<file path="config.mk">
export PLATFORM = asap7
export DESIGN_NAME = cpu_sequencer_flat
export DESIGN_NICKNAME = d
export VERILOG_FILES = /design/src/rtl/cpu_sequencer_if.sv /design/src/rtl/cpu_sequencer.sv /design/src/flat_wrapper.sv
export SDC_FILE = /design/constraint.sdc
export NUM_CORES = 1
export LEC_CHECK = 0
export BUFFER_PORTS_ARGS = -buffer_cell BUFx4_ASAP7_75t_R
export CORE_MARGIN = 2
export CORE_UTILIZATION = 59
export CORNER = WC
export DETAILED_ROUTE_END_ITERATION = 12
export PLACE_DENSITY = 0.85
export SYNTH_ARGS = -nofsm -noshare
export SYNTH_HDL_FRONTEND = slang
export SYNTH_SLANG_ARGS = --single-unit
</file>
<file path="constraint.sdc">
# times in ps, capacitances in fF
create_clock -name clk -period 770 [get_ports clk]
set_input_delay 38.5 -clock clk [delete_from_list [all_inputs] [get_ports clk]]
set_output_delay 38.5 -clock clk [all_outputs]
set_load 10 [all_outputs]
</file>
<file path="src/rtl/cpu_sequencer_if.sv">
// cpu_sequencer_if: decoder strobes in, datapath enables out, for the 6502
// cycle sequencer. The sequencer itself uses the master modport, and the
// datapath side uses the slave modport.
// When SEQ_RDY_EN is defined, the memory-ready input rdy is added.
interface cpu_sequencer_if #(
    parameter int ADR_W = 5
);
    logic [ADR_W-1:0] adr_mode;
    logic             from_mem;
    logic             to_mem;
    logic             branch_cond;
    logic             page_cross;
`ifdef SEQ_RDY_EN
    logic             rdy;
`endif
    logic             sync;
    logic             ir_load;
    logic             pc_inc;
    logic [1:0]       adr_src;
    logic             adl_load;
    logic             adh_load;
    logic             idx_add;
    logic             adh_fix;
    logic             mem_rd;
    logic             mem_we;
    logic             alu_exec;
    logic             pc_rel;
    logic             halted;
    logic [2:0]       tstate;

    modport master (
`ifdef SEQ_RDY_EN
        input  rdy,
`endif
        input  adr_mode, from_mem, to_mem, branch_cond, page_cross,
        output sync, ir_load, pc_inc, adr_src, adl_load, adh_load, idx_add,
        output adh_fix, mem_rd, mem_we, alu_exec, pc_rel, halted, tstate
    );

    modport slave (
`ifdef SEQ_RDY_EN
        output rdy,
`endif
        output adr_mode, from_mem, to_mem, branch_cond, page_cross,
        input  sync, ir_load, pc_inc, adr_src, adl_load, adh_load, idx_add,
        input  adh_fix, mem_rd, mem_we, alu_exec, pc_rel, halted, tstate
    );
endinterface

</file>
<file path="src/rtl/cpu_sequencer.sv">
// cpu_sequencer: T-state sequencer for the 6502 core.
// State-only enables are registered. The DECODE-cycle strobes depend on the
// addressing mode that has just been loaded into IR, so they are combinational.
// For indexed absolute modes, the index add overlaps the ADH fetch in ABSL.
// page_cross is then resolved at the end of ABSL: a crossing costs one FIX cycle.
// A zero-page store skips the dummy ZP cycle and goes straight to WR1.
// Optional feature macro SEQ_RDY_EN: adds rdy. Read cycles with rdy=0 stall
// and gate the load/increment strobes.
module cpu_sequencer #(
    parameter int ADR_W = 5
) (
    input  logic          clk,
    input  logic          rst_n,
    cpu_sequencer_if.master bus
);
    localparam logic [ADR_W-1:0] ADR_IMPL      = ADR_W'(0);
    localparam logic [ADR_W-1:0] ADR_ACCUM     = ADR_W'(1);
    localparam logic [ADR_W-1:0] ADR_IMM       = ADR_W'(2);
    localparam logic [ADR_W-1:0] ADR_ZPG       = ADR_W'(3);
    localparam logic [ADR_W-1:0] ADR_ZPG_RMW   = ADR_W'(4);
    localparam logic [ADR_W-1:0] ADR_ZPG_X_Y   = ADR_W'(5);
    localparam logic [ADR_W-1:0] ADR_ZPG_X_RMW = ADR_W'(6);
    localparam logic [ADR_W-1:0] ADR_ABS       = ADR_W'(7);
    localparam logic [ADR_W-1:0] ADR_ABS_RMW   = ADR_W'(8);
    localparam logic [ADR_W-1:0] ADR_ABS_X_Y   = ADR_W'(9);
    localparam logic [ADR_W-1:0] ADR_ABS_X_RMW = ADR_W'(10);
    localparam logic [ADR_W-1:0] ADR_REL       = ADR_W'(11);

    typedef enum logic [3:0] {
        S_FETCH, S_DECODE, S_ZP, S_ABSL, S_IDX, S_FIX, S_READ,
        S_MOD, S_WR1, S_WR2, S_BR_TAKE, S_BR_FIX, S_HALT
    } state_t;

    state_t     state, state_nx;
    logic [2:0] tstate, tstate_nx;
    logic       zp, zp_nx, rmw, rmw_nx, idx, idx_nx;
    logic       store, stall;
    logic       dec_pc_inc, dec_adl_load, dec_alu_exec;
    logic       sync_r, ir_load_r, pc_inc_r, adh_load_r, idx_add_r, adh_fix_r;
    logic       mem_rd_r, mem_we_r, alu_exec_r, pc_rel_r, halted_r;
    logic [1:0] adr_src_r;
    logic       sync_nx, ir_load_nx, pc_inc_nx, adh_load_nx, idx_add_nx, adh_fix_nx;
    logic       mem_rd_nx, mem_we_nx, alu_exec_nx, pc_rel_nx, halted_nx;
    logic [1:0] adr_src_nx, ea_nx;

`ifdef SEQ_RDY_EN
    assign stall = mem_rd_r & ~bus.rdy;
`else
    assign stall = 1'b0;
`endif

    // Pure stores write without a prior read; RMW instructions set both strobes
    assign store = bus.to_mem & ~bus.from_mem;

    // Next-state, tstate, mode flags, and DECODE-cycle strobes
    always_comb begin
        state_nx     = state;
        zp_nx        = zp;
        rmw_nx       = rmw;
        idx_nx       = idx;
        dec_pc_inc   = 1'b0;
        dec_adl_load = 1'b0;
        dec_alu_exec = 1'b0;
        case (state)
            S_FETCH:  state_nx = S_DECODE;
            S_DECODE: begin
                zp_nx  = 1'b0;
                rmw_nx = 1'b0;
                idx_nx = 1'b0;
                case (bus.adr_mode)
                    ADR_IMPL, ADR_ACCUM: begin
                        dec_alu_exec = 1'b1;
                        state_nx     = S_FETCH;
                    end
                    ADR_IMM: begin
                        dec_pc_inc   = 1'b1;
                        dec_alu_exec = 1'b1;
                        state_nx     = S_FETCH;
                    end
                    ADR_ZPG, ADR_ZPG_RMW: begin
                        dec_adl_load = 1'b1;
                        dec_pc_inc   = 1'b1;
                        zp_nx        = 1'b1;
                        rmw_nx       = (bus.adr_mode == ADR_ZPG_RMW);
                        state_nx     = store ? S_WR1 : S_ZP;
                    end
                    ADR_ZPG_X_Y, ADR_ZPG_X_RMW: begin
                        dec_adl_load = 1'b1;
                        dec_pc_inc   = 1'b1;
                        zp_nx        = 1'b1;
                        rmw_nx       = (bus.adr_mode == ADR_ZPG_X_RMW);
                        state_nx     = S_IDX;
                    end
                    ADR_ABS, ADR_ABS_RMW, ADR_ABS_X_Y, ADR_ABS_X_RMW: begin
                        dec_adl_load = 1'b1;
                        dec_pc_inc   = 1'b1;
                        rmw_nx       = (bus.adr_mode == ADR_ABS_RMW) ||
                                       (bus.adr_mode == ADR_ABS_X_RMW);
                        idx_nx       = (bus.adr_mode == ADR_ABS_X_Y) ||
                                       (bus.adr_mode == ADR_ABS_X_RMW);
                        state_nx     = S_ABSL;
                    end
                    ADR_REL: begin
                        dec_pc_inc = 1'b1;
                        state_nx   = bus.branch_cond ? S_BR_TAKE : S_FETCH;
                    end
                    default:  state_nx = S_HALT;
                endcase
            end
            S_ABSL: begin
                if (idx)
                    state_nx = (bus.page_cross || bus.to_mem || rmw) ? S_FIX : S_READ;
                else
                    state_nx = store ? S_WR1 : S_READ;
            end
            S_IDX, S_FIX:    state_nx = store ? S_WR1 : S_READ;
            S_ZP, S_READ:    state_nx = rmw ? S_MOD : S_FETCH;
            S_MOD:           state_nx = S_WR2;
            S_WR1, S_WR2:    state_nx = S_FETCH;
            S_BR_TAKE:       state_nx = bus.page_cross ? S_BR_FIX : S_FETCH;
            S_BR_FIX:        state_nx = S_FETCH;
            S_HALT:          state_nx = S_HALT;
            default:         state_nx = S_FETCH;
        endcase
        if (stall) begin
            state_nx = state;
            zp_nx    = zp;
            rmw_nx   = rmw;
            idx_nx   = idx;
        end
        if (state_nx == S_FETCH)
            tstate_nx = 3'd0;
        else if (state_nx != state)
            tstate_nx = tstate + 3'd1;
        else
            tstate_nx = tstate;
    end

    // Moore enables of the state being entered, registered at the next edge
    always_comb begin
        ea_nx       = zp_nx ? 2'd1 : 2'd2;
        sync_nx     = 1'b0;
        ir_load_nx  = 1'b0;
        pc_inc_nx   = 1'b0;
        adr_src_nx  = 2'd0;
        adh_load_nx = 1'b0;
        idx_add_nx  = 1'b0;
        adh_fix_nx  = 1'b0;
        mem_rd_nx   = 1'b0;
        mem_we_nx   = 1'b0;
        alu_exec_nx = 1'b0;
        pc_rel_nx   = 1'b0;
        halted_nx   = 1'b0;
        case (state_nx)
            S_FETCH:   begin sync_nx = 1'b1; ir_load_nx = 1'b1; pc_inc_nx = 1'b1; mem_rd_nx = 1'b1; end
            S_DECODE:  mem_rd_nx = 1'b1;
            S_ZP:      begin mem_rd_nx = 1'b1; adr_src_nx = 2'd1; alu_exec_nx = ~rmw_nx; end
            S_ABSL:    begin adh_load_nx = 1'b1; pc_inc_nx = 1'b1; mem_rd_nx = 1'b1; idx_add_nx = idx_nx; end
            S_IDX:     begin idx_add_nx = 1'b1; adr_src_nx = 2'd1; mem_rd_nx = 1'b1; end
            S_FIX:     begin adh_fix_nx = 1'b1; adr_src_nx = 2'd2; mem_rd_nx = 1'b1; end
            S_READ:    begin mem_rd_nx = 1'b1; adr_src_nx = ea_nx; alu_exec_nx = ~rmw_nx; end
            S_MOD:     begin mem_we_nx = 1'b1; adr_src_nx = ea_nx; end
            S_WR1:     begin mem_we_nx = 1'b1; adr_src_nx = ea_nx; end
            S_WR2:     begin mem_we_nx = 1'b1; adr_src_nx = ea_nx; alu_exec_nx = 1'b1; end
            S_BR_TAKE: begin pc_rel_nx = 1'b1; mem_rd_nx = 1'b1; end
            S_BR_FIX:  begin adh_fix_nx = 1'b1; mem_rd_nx = 1'b1; end
            S_HALT:    halted_nx = 1'b1;
            default:   ;
        endcase
    end

    // Sequencer FSM: state, T-state counter, mode flags and registered enables
    always_ff @(posedge clk) begin
        if (!rst_n) begin
            state      <= S_FETCH;
            tstate     <= 3'd0;
            zp         <= 1'b0;
            rmw        <= 1'b0;
            idx        <= 1'b0;
            sync_r     <= 1'b1;
            ir_load_r  <= 1'b1;
            pc_inc_r   <= 1'b1;
            adr_src_r  <= 2'd0;
            adh_load_r <= 1'b0;
            idx_add_r  <= 1'b0;
            adh_fix_r  <= 1'b0;
            mem_rd_r   <= 1'b1;
            mem_we_r   <= 1'b0;
            alu_exec_r <= 1'b0;
            pc_rel_r   <= 1'b0;
            halted_r   <= 1'b0;
        end else begin
            state      <= state_nx;
            tstate     <= tstate_nx;
            zp         <= zp_nx;
            rmw        <= rmw_nx;
            idx        <= idx_nx;
            sync_r     <= sync_nx;
            ir_load_r  <= ir_load_nx;
            pc_inc_r   <= pc_inc_nx;
            adr_src_r  <= adr_src_nx;
            adh_load_r <= adh_load_nx;
            idx_add_r  <= idx_add_nx;
            adh_fix_r  <= adh_fix_nx;
            mem_rd_r   <= mem_rd_nx;
            mem_we_r   <= mem_we_nx;
            alu_exec_r <= alu_exec_nx;
            pc_rel_r   <= pc_rel_nx;
            halted_r   <= halted_nx;
        end
    end

    assign bus.sync     = sync_r;
    assign bus.ir_load  = ir_load_r & ~stall;
    assign bus.pc_inc   = (pc_inc_r | dec_pc_inc) & ~stall;
    assign bus.adr_src  = adr_src_r;
    assign bus.adl_load = dec_adl_load & ~stall;
    assign bus.adh_load = adh_load_r & ~stall;
    assign bus.idx_add  = idx_add_r;
    assign bus.adh_fix  = adh_fix_r;
    assign bus.mem_rd   = mem_rd_r;
    assign bus.mem_we   = mem_we_r;
    assign bus.alu_exec = (alu_exec_r | dec_alu_exec) & ~stall;
    assign bus.pc_rel   = pc_rel_r;
    assign bus.halted   = halted_r;
    assign bus.tstate   = tstate;
endmodule

</file>
<file path="src/flat_wrapper.sv">
// flat-port wrapper written by rule: the top's interface ports become plain ports
module cpu_sequencer_flat 
#(
    parameter int ADR_W = 5
)
  (clk, rst_n, bus_adr_mode, bus_from_mem, bus_to_mem, bus_branch_cond, bus_page_cross, bus_sync, bus_ir_load, bus_pc_inc, bus_adr_src, bus_adl_load, bus_adh_load, bus_idx_add, bus_adh_fix, bus_mem_rd, bus_mem_we, bus_alu_exec, bus_pc_rel, bus_halted, bus_tstate);
  cpu_sequencer_if #(.ADR_W(ADR_W)) bus_i ();
  input  logic clk;
  input  logic rst_n;
  input wire logic [$bits(bus_i.adr_mode)-1:0] bus_adr_mode;
  input wire logic [$bits(bus_i.from_mem)-1:0] bus_from_mem;
  input wire logic [$bits(bus_i.to_mem)-1:0] bus_to_mem;
  input wire logic [$bits(bus_i.branch_cond)-1:0] bus_branch_cond;
  input wire logic [$bits(bus_i.page_cross)-1:0] bus_page_cross;
  output wire logic [$bits(bus_i.sync)-1:0] bus_sync;
  output wire logic [$bits(bus_i.ir_load)-1:0] bus_ir_load;
  output wire logic [$bits(bus_i.pc_inc)-1:0] bus_pc_inc;
  output wire logic [$bits(bus_i.adr_src)-1:0] bus_adr_src;
  output wire logic [$bits(bus_i.adl_load)-1:0] bus_adl_load;
  output wire logic [$bits(bus_i.adh_load)-1:0] bus_adh_load;
  output wire logic [$bits(bus_i.idx_add)-1:0] bus_idx_add;
  output wire logic [$bits(bus_i.adh_fix)-1:0] bus_adh_fix;
  output wire logic [$bits(bus_i.mem_rd)-1:0] bus_mem_rd;
  output wire logic [$bits(bus_i.mem_we)-1:0] bus_mem_we;
  output wire logic [$bits(bus_i.alu_exec)-1:0] bus_alu_exec;
  output wire logic [$bits(bus_i.pc_rel)-1:0] bus_pc_rel;
  output wire logic [$bits(bus_i.halted)-1:0] bus_halted;
  output wire logic [$bits(bus_i.tstate)-1:0] bus_tstate;
  assign bus_i.adr_mode = bus_adr_mode;
  assign bus_i.from_mem = bus_from_mem;
  assign bus_i.to_mem = bus_to_mem;
  assign bus_i.branch_cond = bus_branch_cond;
  assign bus_i.page_cross = bus_page_cross;
  assign bus_sync = bus_i.sync;
  assign bus_ir_load = bus_i.ir_load;
  assign bus_pc_inc = bus_i.pc_inc;
  assign bus_adr_src = bus_i.adr_src;
  assign bus_adl_load = bus_i.adl_load;
  assign bus_adh_load = bus_i.adh_load;
  assign bus_idx_add = bus_i.idx_add;
  assign bus_adh_fix = bus_i.adh_fix;
  assign bus_mem_rd = bus_i.mem_rd;
  assign bus_mem_we = bus_i.mem_we;
  assign bus_alu_exec = bus_i.alu_exec;
  assign bus_pc_rel = bus_i.pc_rel;
  assign bus_halted = bus_i.halted;
  assign bus_tstate = bus_i.tstate;
  cpu_sequencer #(.ADR_W(ADR_W)) u_core (.clk(clk), .rst_n(rst_n), .bus(bus_i));
endmodule
</file>
==> summary.md, run 1 <==
| Metric | Value |
|---|---|
| Top-Level Pins | 28 |
| Clock Skew | 7.46 ps |
| HP Class | input port to register |
| NumNets Final | 195 |
| Finished Layout Cells | 223 |
| Final Hold Fails | 0 |
| Synth Cell Area | 18.9 um^2 |
| Arrival @ worst endpoint | 598 ps |
| Row count | 20 |
| Pleak | 298 nW |
| Setup_tns | 0 ps |
| Data required, critical path | 822 ps |
| Chip Width | 9.65 um |
| Type of the worst setup path | register to register |
| Critical path peak fanout | 8 |
| Final setup fails | 0 |
| Top area cells in the synthesized netlist | DFFHQNx1 34%, OA21x2 7.0%, AND2x2 6.0% |
| Clock Tree Root | BUFx2 |
| Syn_area_per_cell | 0.117 um^2 |
| Fmax | 1.83 GHz |
| Area grow syn2layout | 18.8% |
| Skew-Pair Late Insertion Delay | 73 ps |
| Gr ovfl total | 0 |
| DIE AREA | 93.2 um^2 |
| Gp weighted congestion | 0.501 |
| Share of post-route cells with drive strength above 1 | 36.6% |
| Vias in the first global route | 1,373 |
| Period utilisation layout | 70.9% |
| Register area share after synthesis | 34.0% |
| Area after DPL | 22.1 um^2 |
| Initial drt markers | 63 |
| WL M3 | 182 um |
| Final Power | 0.000132 W |
| H-tree levels | 1 |
| Largest net degree at the start of global routing | 18 |
| Fillers | 163 |
| DRC viols | 0 |
| TritonRoute pass-1 iters | 4 |
| PortBufs | 27 |
| Final instance area | 22.4 um^2 |
| Setup Fix Bufs, Post-CTS | 0 |
| Chip height | 9.65 um |
| Startpoint types | register |
| Max_cap viols | 0 |
| CTS Buffer Depth | 2 |
| Synth top area share | 34.0% |
| Initial Utilization | 62.8% |
| DR top layer | M5 |
| Worst Tran Pin Value | 106 ps |
| Final slew viol count | 0 |
| Largest register FFs | 4 |
| Gr usage total | 5.17% |
| Post-route minimum period | 546 ps |
| Drt wl/cell | 1.69 um |
| CTS sink count | 22 |
| Total length of routed wires | 377 um |
| Dominant cell type by area after synthesis | DFFHQNx1 |
| Most common cell after layout, fill and taps aside | BUFx4 |
| Power density cells | 5900 nW/um^2 |
| Largest register by flop count | u_core.state |
| Antenna cell count | 0 |
| Via density | 6.52 |
| Remaining antenna violation count after routing | 0 |
| Hold buffer count at CTS | 0 |
| Outcome | complete, no violations |
| Yosys warns | 1 |
| WL M2 | 137 um |
| Cells after DPL | 219 |
| Slew headroom | 66.8% |
| First-pass GRT wire length | 624 um |
| CP endpoint kind | register |
| Most frequent cells in the layout | 27 x BUFx4, 26 x INVx1, 22 x DFFHQNx1 |
| Netlist cell types | 27 |
| Unrepaired setup endpoints after global routing | no |
| Routed vias | 1,455 |
| Clk slew on worst S/H paths | 61 ps |
| Post-cts resize count | 0 |
| CTS tree | built |
| M4 wire len | 38 um |
| CORE AREA | 30.0 um^2 |
| Syn_nets | 172 |
| FF+latch count, synth | 22 |
| Synth Instances | 161 |
| IR Drop Worst-Case VDD | 0.00422 V |
| CTS Buf Count | 3 |
| Dpl hpwl | 319 um |
per-layer routing:
metal | GRT usage, % | vias up
M1 | - | 590
M2 | 10.9 | 754
M3 | 10.5 | 93
M4 | 1.65 | 18
M5 | 1.90 | 0
M6 | 0 | 0
M7 | 0 | -
per-stage QoR:
| step | hold WS (ps) | worst slack, ps | utilization (%) |
|---|---|---|---|
| CTS | 11.2 | 224 | 74.6 |
| global placement | 101 | 245 | 73.6 |
| finish | 11.8 | 224 | 74.6 |
| floorplan | 77.0 | 259 | - |
| detailed placement | 101 | 233 | 73.6 |
| global route | 8.75 | 201 | 74.6 |
worst paths after layout:
check                       start                   end  slack, ps  cells past startpoint
setup / recovery  u_core.state[1]       u_core.pc_inc_r        224                      7
hold / removal              rst_n  u_core.bus.tstate[0]         12                      2
setup reg to reg  u_core.state[1]       u_core.pc_inc_r        224                      7
hold reg to reg         u_core.zp             u_core.zp        107                      2
power by group:
part / internal, W / leakage (nW) / total [W] / switching (W)
Clock: 0.00000363 / 3.89 / 0.0000120 / 0.00000833
Combinational: 0.0000308 / 235 / 0.0000763 / 0.0000452
Sequential: 0.0000387 / 59.4 / 0.0000438 / 0.00000505
cell type report:
cell class | count | area [um^2] | share of cell area (%)
clock buffer | 3 | 0.219 | 0.977
clock inverter | 1 | 0.0729 | 0.326
inverter | 26 | 1.14 | 5.08
multi-input combinational | 104 | 10.6 | 47.5
sequential | 22 | 6.42 | 28.6
tap | 40 | 1.17 | 5.21
timing repair buffer | 27 | 2.76 | 12.3
Yosys cell counts, drive strengths merged:
master	n
INV	26
DFFHQN	22
AND2	13
AND3	13
OA21	13
NOR2	10
BUF	9
OR3	7
AND4	6
NAND2	6
AO21	5
AO32	5
OAI21	5
XNOR2	4
OA211	3
OR4	3
AO22	2
NOR3	2
AND5	1
AO221	1
AOI21	1
NAND3	1
OR2	1
OR5	1
XOR2	1
logic make-up (layout without fill, tap and decap cells):
group,count (synthesis),in the layout,synth area share (%)
flops,22,22,34.0
compound gates,35,35,20.2
buf+inv,35,57,9.59
xor+xnor,5,5,4.25
simple gates,64,64,31.9
worst max-delay path: stages (launching register included):
cell and delay [ps]:
DFFHQNx1 115, AND2x2 52, AND3x1 53, OA211x2 74, OR4x1 83, OR5x1 89
AND2x2 43, NAND2x1 17
Power figures use the tool's default switching activity.
==> inputs of run 2 (changes only) <==
--- a/config.mk
+++ b/config.mk
@@ -5,12 +5,13 @@
 export SDC_FILE = /design/constraint.sdc
 export NUM_CORES = 1
 export LEC_CHECK = 0
+export ABC_AREA = 1
 export BUFFER_PORTS_ARGS = -buffer_cell BUFx4_ASAP7_75t_R
 export CORE_MARGIN = 2
-export CORE_UTILIZATION = 59
+export CORE_UTILIZATION = 52
 export CORNER = WC
 export DETAILED_ROUTE_END_ITERATION = 12
-export PLACE_DENSITY = 0.85
+export PLACE_DENSITY = 0.78
 export SYNTH_ARGS = -nofsm -noshare
 export SYNTH_HDL_FRONTEND = slang
 export SYNTH_SLANG_ARGS = --single-unit
==> constraint.sdc (replaced) <==
# times in ps, capacitances in fF
create_clock -name clk -period 500 [get_ports clk]
set_input_delay 25 -clock clk [delete_from_list [all_inputs] [get_ports clk]]
set_output_delay 25 -clock clk [all_outputs]
set_load 10 [all_outputs]
==> run 2 against run 1 <==
Compared with the run above: wire length is 7.4% higher; worst setup slack got worse by 210 ps; clock skew fell by 0.43 ps; critical path depth stayed put; synthesized cell count increased by 22%; critical endpoint is now bus_adl_load; highest routed layer unchanged.
==> summary.md, run 2 <==
| Metric | Value |
|---|---|
| Skew-Pair Late Insertion Delay | 72 ps (about the same) |
| Dominant cell type by area after synthesis | DFFHQNx1 |
| Via density | 5.60 (-14%) |
| Slew headroom | 57.0% (-9.8 points) |
| Clock Skew | 7.04 ps (-0.425 ps) |
| Ys async rst share | 0% (unchanged) |
| M4 Usage GRT | 1.67% (+0.019 points) |
| Type of the worst setup path | register to output port |
| Max_cap viols | 0 (unchanged) |
| Gr usage total | 4.54% (-0.63 points) |
| Area grow syn2layout | 19.4% |
| CTS Buf Count | 3 (unchanged) |
| FF+latch count, synth | 22 (unchanged) |
| Dpl hpwl | 357 um (+12%) |
| Yosys warns | 1 (unchanged) |
| Register area share after synthesis | 27.2% (-6.8 points) |
| Most common cell after layout, fill and taps aside | INVx1 |
| Syn_area_per_cell | 0.120 um^2 (+2.1%) |
| Row count | 24 (+20%) |
| Sw Ratio | 49.2% (+4.8 points) |
| Routed vias | 1,563 (+7.4%) |
| Main flop type after synthesis | DFFHQNx1 |
| Arrival @ worst endpoint | 458 ps (-140 ps) |
| Largest register FFs | 4 (unchanged) |
| Syn_nets | 208 (+21%) |
| CTS sink count | 22 (unchanged) |
| TritonRoute pass-1 iters | 2 (-2) |
| DRC viols | 0 (unchanged) |
| Total length of routed wires | 405 um (+7.4%) |
| Count leader, synth | INVx1 |
| Clock Tree Root | BUFx2 |
| CTS Buffer Depth | 2 (unchanged) |
| Outcome | complete, no violations |
| Synth Instances | 197 (+22%) |
| Chip height | 10.7 um (+11%) |
| Largest register by flop count | u_core.state |
| Final instance area | 28.1 um^2 (+26%) |
| CTS tree | built |
| Post-synth top cells | 31 x INVx1, 28 x NAND2x1, 27 x NOR2x1, 22 x DFFHQNx1, 11 x AOI21x1 |
| Fillers | 247 (+52%) |
| HP Class | input port to register |
| Antenna cell count | 0 (unchanged) |
| Final slew viol count | 0 (unchanged) |
| Clk slew on worst S/H paths | 61 ps (about the same) |
| Global routing usage on M2 | 10.7% (-0.23 points) |
| Share of post-route cells with drive strength above 1 | 33.3% (-3.3 points) |
| NumNets Final | 243 (+25%) |
| DIE AREA | 115 um^2 (+24%) |
| Setup_tns | 0 ps (unchanged) |
| Worst Tran Pin Value | 138 ps (+31.3 ps) |
| Largest net degree at the start of global routing | 13 (-5) |
| PortBufs | 27 (unchanged) |
| Post-route minimum period | 483 ps |
| GRT busiest layer | M2 |
| CORE AREA | 43.0 um^2 (+43%) |
| Period utilisation layout | 96.6% |
| Gr ovfl total | 0 (unchanged) |
| Gp weighted congestion | 0.494 (-1.5%) |
| Vias in the first global route | 1,452 (+5.8%) |
| Fmax | 2.07 GHz |
| Sequential power share | 28.7% (-4.5 points) |
| Hold path startpoint | rst_n |
| P_sw | 0.000110 W (+89%) |
| H-tree levels | 1 (unchanged) |
| Synth top area share | 27.2% (-6.8 points) |
| Final Hold Fails | 0 (unchanged) |
| Final Power | 0.000225 W (+70%) |
| Critical path peak fanout | 7 (-1) |
| Pleak | 351 nW (+18%) |
| Most frequent cells in the layout | 31 x INVx1, 28 x NAND2x1, 27 x NOR2x1, 27 x BUFx4, 22 x DFFHQNx1 |
| CP startpoint | u_core.state[1] |
| Remaining antenna violation count after routing | 0 (unchanged) |
| IR Drop Worst-Case VDD | 0.00188 V (-56%) |
| Initial Utilization | 54.7% (-8.1 points) |
| Worst r2r src | u_core.state[2] |
| Power density cells | 7990 nW/um^2 (+36%) |
| Area after DPL | 27.4 um^2 (+24%) |
| Unrepaired setup endpoints after global routing | no |
| Chip Width | 10.7 um (+11%) |
| M3 GRT Util | 8.35% (-2.2 points) |
| Gate power share | 62.2% (+4.4 points) |
| Drt wl/cell | 1.45 um (-14%) |
| CP endpoint kind | output port |
| Top-Level Pins | 28 (unchanged) |
| Initial drt markers | 28 (-56%) |
| Startpoint types | register |
| Clock share of power | 9.1% (about the same) |
| First-pass GRT wire length | 666 um (+6.7%) |
| Netlist cell types | 31 (+15%) |
| Internal power | 0.000114 W (+56%) |
| Final setup fails | 0 (unchanged) |
| Top area cells in the synthesized netlist | DFFHQNx1 27%, NAND2x1 10%, NOR2x1 10% |
| Data required, critical path | 475 ps (-347 ps) |
| Synth Cell Area | 23.5 um^2 (+25%) |
run 2: changes by cell type in the layout (fill, tap and decap cells not counted), sizes merged, moves of 9 or more:
cell | previous run | this run
AND3 | 13 | 3
AOI21 | 1 | 11
BUF | 30 | 39
INV | 27 | 39
NAND2 | 6 | 30
NAND3 | 1 | 11
NOR2 | 10 | 29
run 2: cell type report:
type	instances	area, um^2	area share, %
Inverter	39	1.88	6.69
Multi-Input combinational cell	131	14.7	52.4
Timing Repair Buffer	35	3.35	11.9
Tap cell	48	1.40	4.98
Sequential cell	22	6.42	22.8
Clock buffer	4	0.335	1.19
run 2: final timing paths:
check | to | slack (ps) | cells past startpoint
setup / recovery | bus_adl_load | 17 | 7
hold / removal | u_core.bus.adr_src[0] | 18 | 4
setup reg to reg | u_core.bus.adr_src[0] | 21 | 11
hold reg to reg | u_core.bus.tstate[0] | 102 | 2
run 2: critical path, stage by stage, from the launching register on:
cell	delay, ps
DFFHQNx1	112
AND2x4	50
NAND3x2	42
INVx4	30
OAI21x1	28
BUFx2	48
NAND2x1	16
BUFx4	56
run 2: kinds of logic after synthesis:
family	synth area share [%]
buf+inv	10.2
flops	27.2
compound gates	16.0
simple gates	45.1
xor+xnor	1.36
run 2: what timing repair did:
action,4_1_cts,5_1_grt
setup endpoints to repair,0,4
setup buffers,0,4
hold endpoints to repair,5,0
hold buffers,1,0
resized for setup,0,0
run 2: power by group through the flow:
stage          registers, W  logic [W]  clock network [W]
5_1_grt           0.0000651   0.000146          0.0000222
6_report          0.0000645   0.000140          0.0000205
4_1_cts           0.0000650   0.000139          0.0000207
3_5_place_dp      0.0000669   0.000139                  0
3_3_place_gp      0.0000668   0.000138                  0
2_1_floorplan     0.0000653   0.000118                  0
run 2: metal layers:
layer | share of wire, % | routed length, um | vias to the layer above
M7 | 0 | 0 | -
M5 | 3.5 | 14 | 0
M1 | - | - | 673
M3 | 45 | 184 | 72
M4 | 11 | 46 | 16
M2 | 39 | 159 | 802
M6 | 0 | 0 | 0
run 2: through the flow:
| stage | util [%] | hold WS, ps | cells | setup slack (ps) |
|---|---|---|---|---|
| final | 65.3 | 17.7 | 279 | 16.8 |
| after floorplan | - | 68.7 | 197 | 35.7 |
| after CTS | 64.6 | 17.5 | 275 | 8.42 |
| after global routing | 65.3 | 13.3 | 279 | 0.289 |
| after detailed placement | 63.7 | 80.6 | 270 | 24.8 |
| after global placement | 63.7 | 80.3 | 270 | 30.1 |
==> inputs of run 3 (changes only) <==
--- a/config.mk
+++ b/config.mk
@@ -7,10 +7,11 @@
 export LEC_CHECK = 0
 export ABC_AREA = 1
 export BUFFER_PORTS_ARGS = -buffer_cell BUFx4_ASAP7_75t_R
-export CORE_MARGIN = 2
+export CORE_MARGIN = 1.5
 export CORE_UTILIZATION = 52
 export CORNER = WC
 export DETAILED_ROUTE_END_ITERATION = 12
+export GPL_TIMING_DRIVEN = 0
 export PLACE_DENSITY = 0.78
 export SYNTH_ARGS = -nofsm -noshare
 export SYNTH_HDL_FRONTEND = slang
==> run 3 against run 2 <==
Compared with the run above: register-to-register slack worse by 5 ps; critical endpoint is now u_core.bus.tstate[1]; clock power down 4%; worst hold slack worse by 0.78 ps; non-clock buffer count up 1; largest cell class unchanged; wire length down 3.7%; core utilization down 0.16 points; power up 0.86%; worst setup slack worse by 1.3 ps; design area up 0.57%; die area down 18%; sequential power down 2%; highest routed layer unchanged; fmax down 0.27%.
==> summary.md, run 3 (synthesis gave the netlist of run 2 again) <==
| Metric | Value |
|---|---|
| Outcome | complete, no violations |
| Hold path startpoint | rst_n |
| Worst Reg-to-Reg Cells | 10 (-1) |
| Largest net degree at the start of global routing | 13 (unchanged) |
| Worst Hold Depth | 3 (-1) |
| Worst r2r src | u_core.state[1] |
| Clock Tree Root | BUFx2 |
| Final setup fails | 0 (unchanged) |
| TritonRoute pass-1 iters | 2 (unchanged) |
| DRC viols | 0 (unchanged) |
| Max_cap viols | 0 (unchanged) |
| Initial drt markers | 23 (-18%) |
| Gp weighted congestion | 0.488 (-1.3%) |
| Final Power | 0.000227 W (+0.86%) |
| Hold Path End | u_core.bus.adh_fix |
| Slew headroom | 57.1% (+0.092 points) |
| Data required, critical path | 556 ps (+81 ps) |
| Power density cells | 8020 nW/um^2 (+0.29%) |
| CTS Buffer Depth | 2 (unchanged) |
| Post-cts resize count | 0 (unchanged) |
| Remaining antenna violation count after routing | 0 (unchanged) |
| Gr usage total | 5.33% (+0.79 points) |
| Top-Level Pins | 28 (unchanged) |
| Worst Tran Pin Value | 137 ps (-0.295 ps) |
| Vias in the first global route | 1,493 (+2.8%) |
| Final slew viol count | 0 (unchanged) |
| NumNets Final | 244 (+0.41%) |
| Most common cell after layout, fill and taps aside | INVx1 |
| Area grow syn2layout | 20.1% |
| Cells after DPL | 270 (unchanged) |
| Clock Skew | 7.13 ps (+0.0907 ps) |
| Antenna cell count | 0 (unchanged) |
| Initial Utilization | 54.3% (-0.44 points) |
| CP startpoint | u_core.state[1] |
| Pleak | 355 nW (+1.1%) |
| CP endpoint kind | register |
| Register-to-Register Setup Slack | 15 ps (-5 ps) |
| CTS Buf Count | 3 (unchanged) |
| Critical path peak fanout | 9 (+2) |
| Gr ovfl total | 0 (unchanged) |
| Largest register by flop count | u_core.state |
| Skew-Pair Late Insertion Delay | 71 ps (about the same) |
| Share of post-route cells with drive strength above 1 | 33.6% (+0.29 points) |
| PortBufs | 25 (-7.4%) |
| First-pass GRT wire length | 664 um (-0.30%) |
| Chip Width | 9.73 um (-9.3%) |
| Type of the worst setup path | register to register |
| Arrival @ worst endpoint | 540 ps (+82 ps) |
| Final Hold Fails | 0 (unchanged) |
| IR Drop Worst-Case VDD | 0.00170 V (-9.4%) |
| Drt wl/cell | 1.39 um (-4.0%) |
| Startpoint types | register |
| Clk slew on worst S/H paths | 57 ps (-4 ps) |
| Fmax | 2.06 GHz (-0.27%) |
| Routed vias | 1,530 (-2.1%) |
| R2R Path End | u_core.bus.tstate[1] |
| DIE AREA | 94.7 um^2 (-18%) |
| Via density | 5.46 (-2.5%) |
| Largest register FFs | 4 (unchanged) |
| H-tree levels | 1 (unchanged) |
| Most frequent cells in the layout | 31 x INVx1, 28 x NAND2x1, 27 x NOR2x1 |
| Total length of routed wires | 390 um (-3.7%) |
| Period utilisation layout | 96.9% (+0.26 points) |
| CTS sink count | 22 (unchanged) |
| HP Class | input port to register |
| Post-route minimum period | 485 ps (+1.32 ps) |
| CORE AREA | 43.4 um^2 (+0.81%) |
| CTS tree | built |
| Chip height | 9.73 um (-9.3%) |
| Finished Layout Cells | 280 (+0.36%) |
| Row count | 24 (unchanged) |
| Dpl hpwl | 342 um (-4.2%) |
## run 3: repair_timing
action	in CTS	in global routing
endpoints found under the setup margin	0	4
setup buffers	0	5
endpoints found under the hold margin	7	0
hold buffers	1	0
## run 3: how the worst max path moves through the flow
stage                                      end
after detailed placement  u_core.bus.tstate[1]
after CTS                 u_core.bus.tstate[1]
after floorplan           u_core.bus.tstate[1]
final                     u_core.bus.tstate[1]
after global placement    u_core.bus.tstate[1]
after global routing              bus_adl_load
## run 3: layout make-up
class                           instances  area, um^2
Fill cell                             261        15.1
Multi-Input combinational cell        131        14.7
Sequential cell                        22        6.42
Timing Repair Buffer                   31        2.99
Inverter                               39        1.88
Tap cell                               48        1.40
Buffer                                  5       0.525
Clock buffer                            4       0.335
## run 3: metal layers
layer	vias up	routed length, um	GRT usage (%)	part of all wire [%]
M7	-	0	0	0
M6	0	0	0	0
M5	0	15	1.82	3.8
M4	19	25	1.68	6.4
M3	52	184	10.2	47
M2	784	165	12.1	42
M1	675	-	-	-
## run 3: stage by stage
step                      TNS (ps)  instance area [um^2]  setup WS, ps  util, %  hold WS, ps
after floorplan                  0                  23.5          35.7        -         68.7
after global placement           0                  27.5          6.07     63.4         76.1
after detailed placement         0                  27.5          4.37     63.4         77.1
after CTS                        0                  27.9         0.649     64.3         15.3
after global routing         -2.68                  28.3         -2.15     65.2         12.5
final                            0                  28.3          15.5     65.2         17.0
## run 3: where the power goes
part / switching (W) / internal, W
Clock: 0.0000121 / 0.00000767
Combinational: 0.0000928 / 0.0000504
Sequential: 0.00000539 / 0.0000579
Total: 0.000110 / 0.000116
## run 3: critical path, stage by stage, from the launching register on
cell and delay (ps):
DFFHQNx1 110, AND2x4 49, NAND3x2 35, INVx4 28, OAI21x1 36, NAND3x2 40, NOR3x1 35, AO21x1 42
BUFx6f 30, AO21x1 41, NOR2x2 17
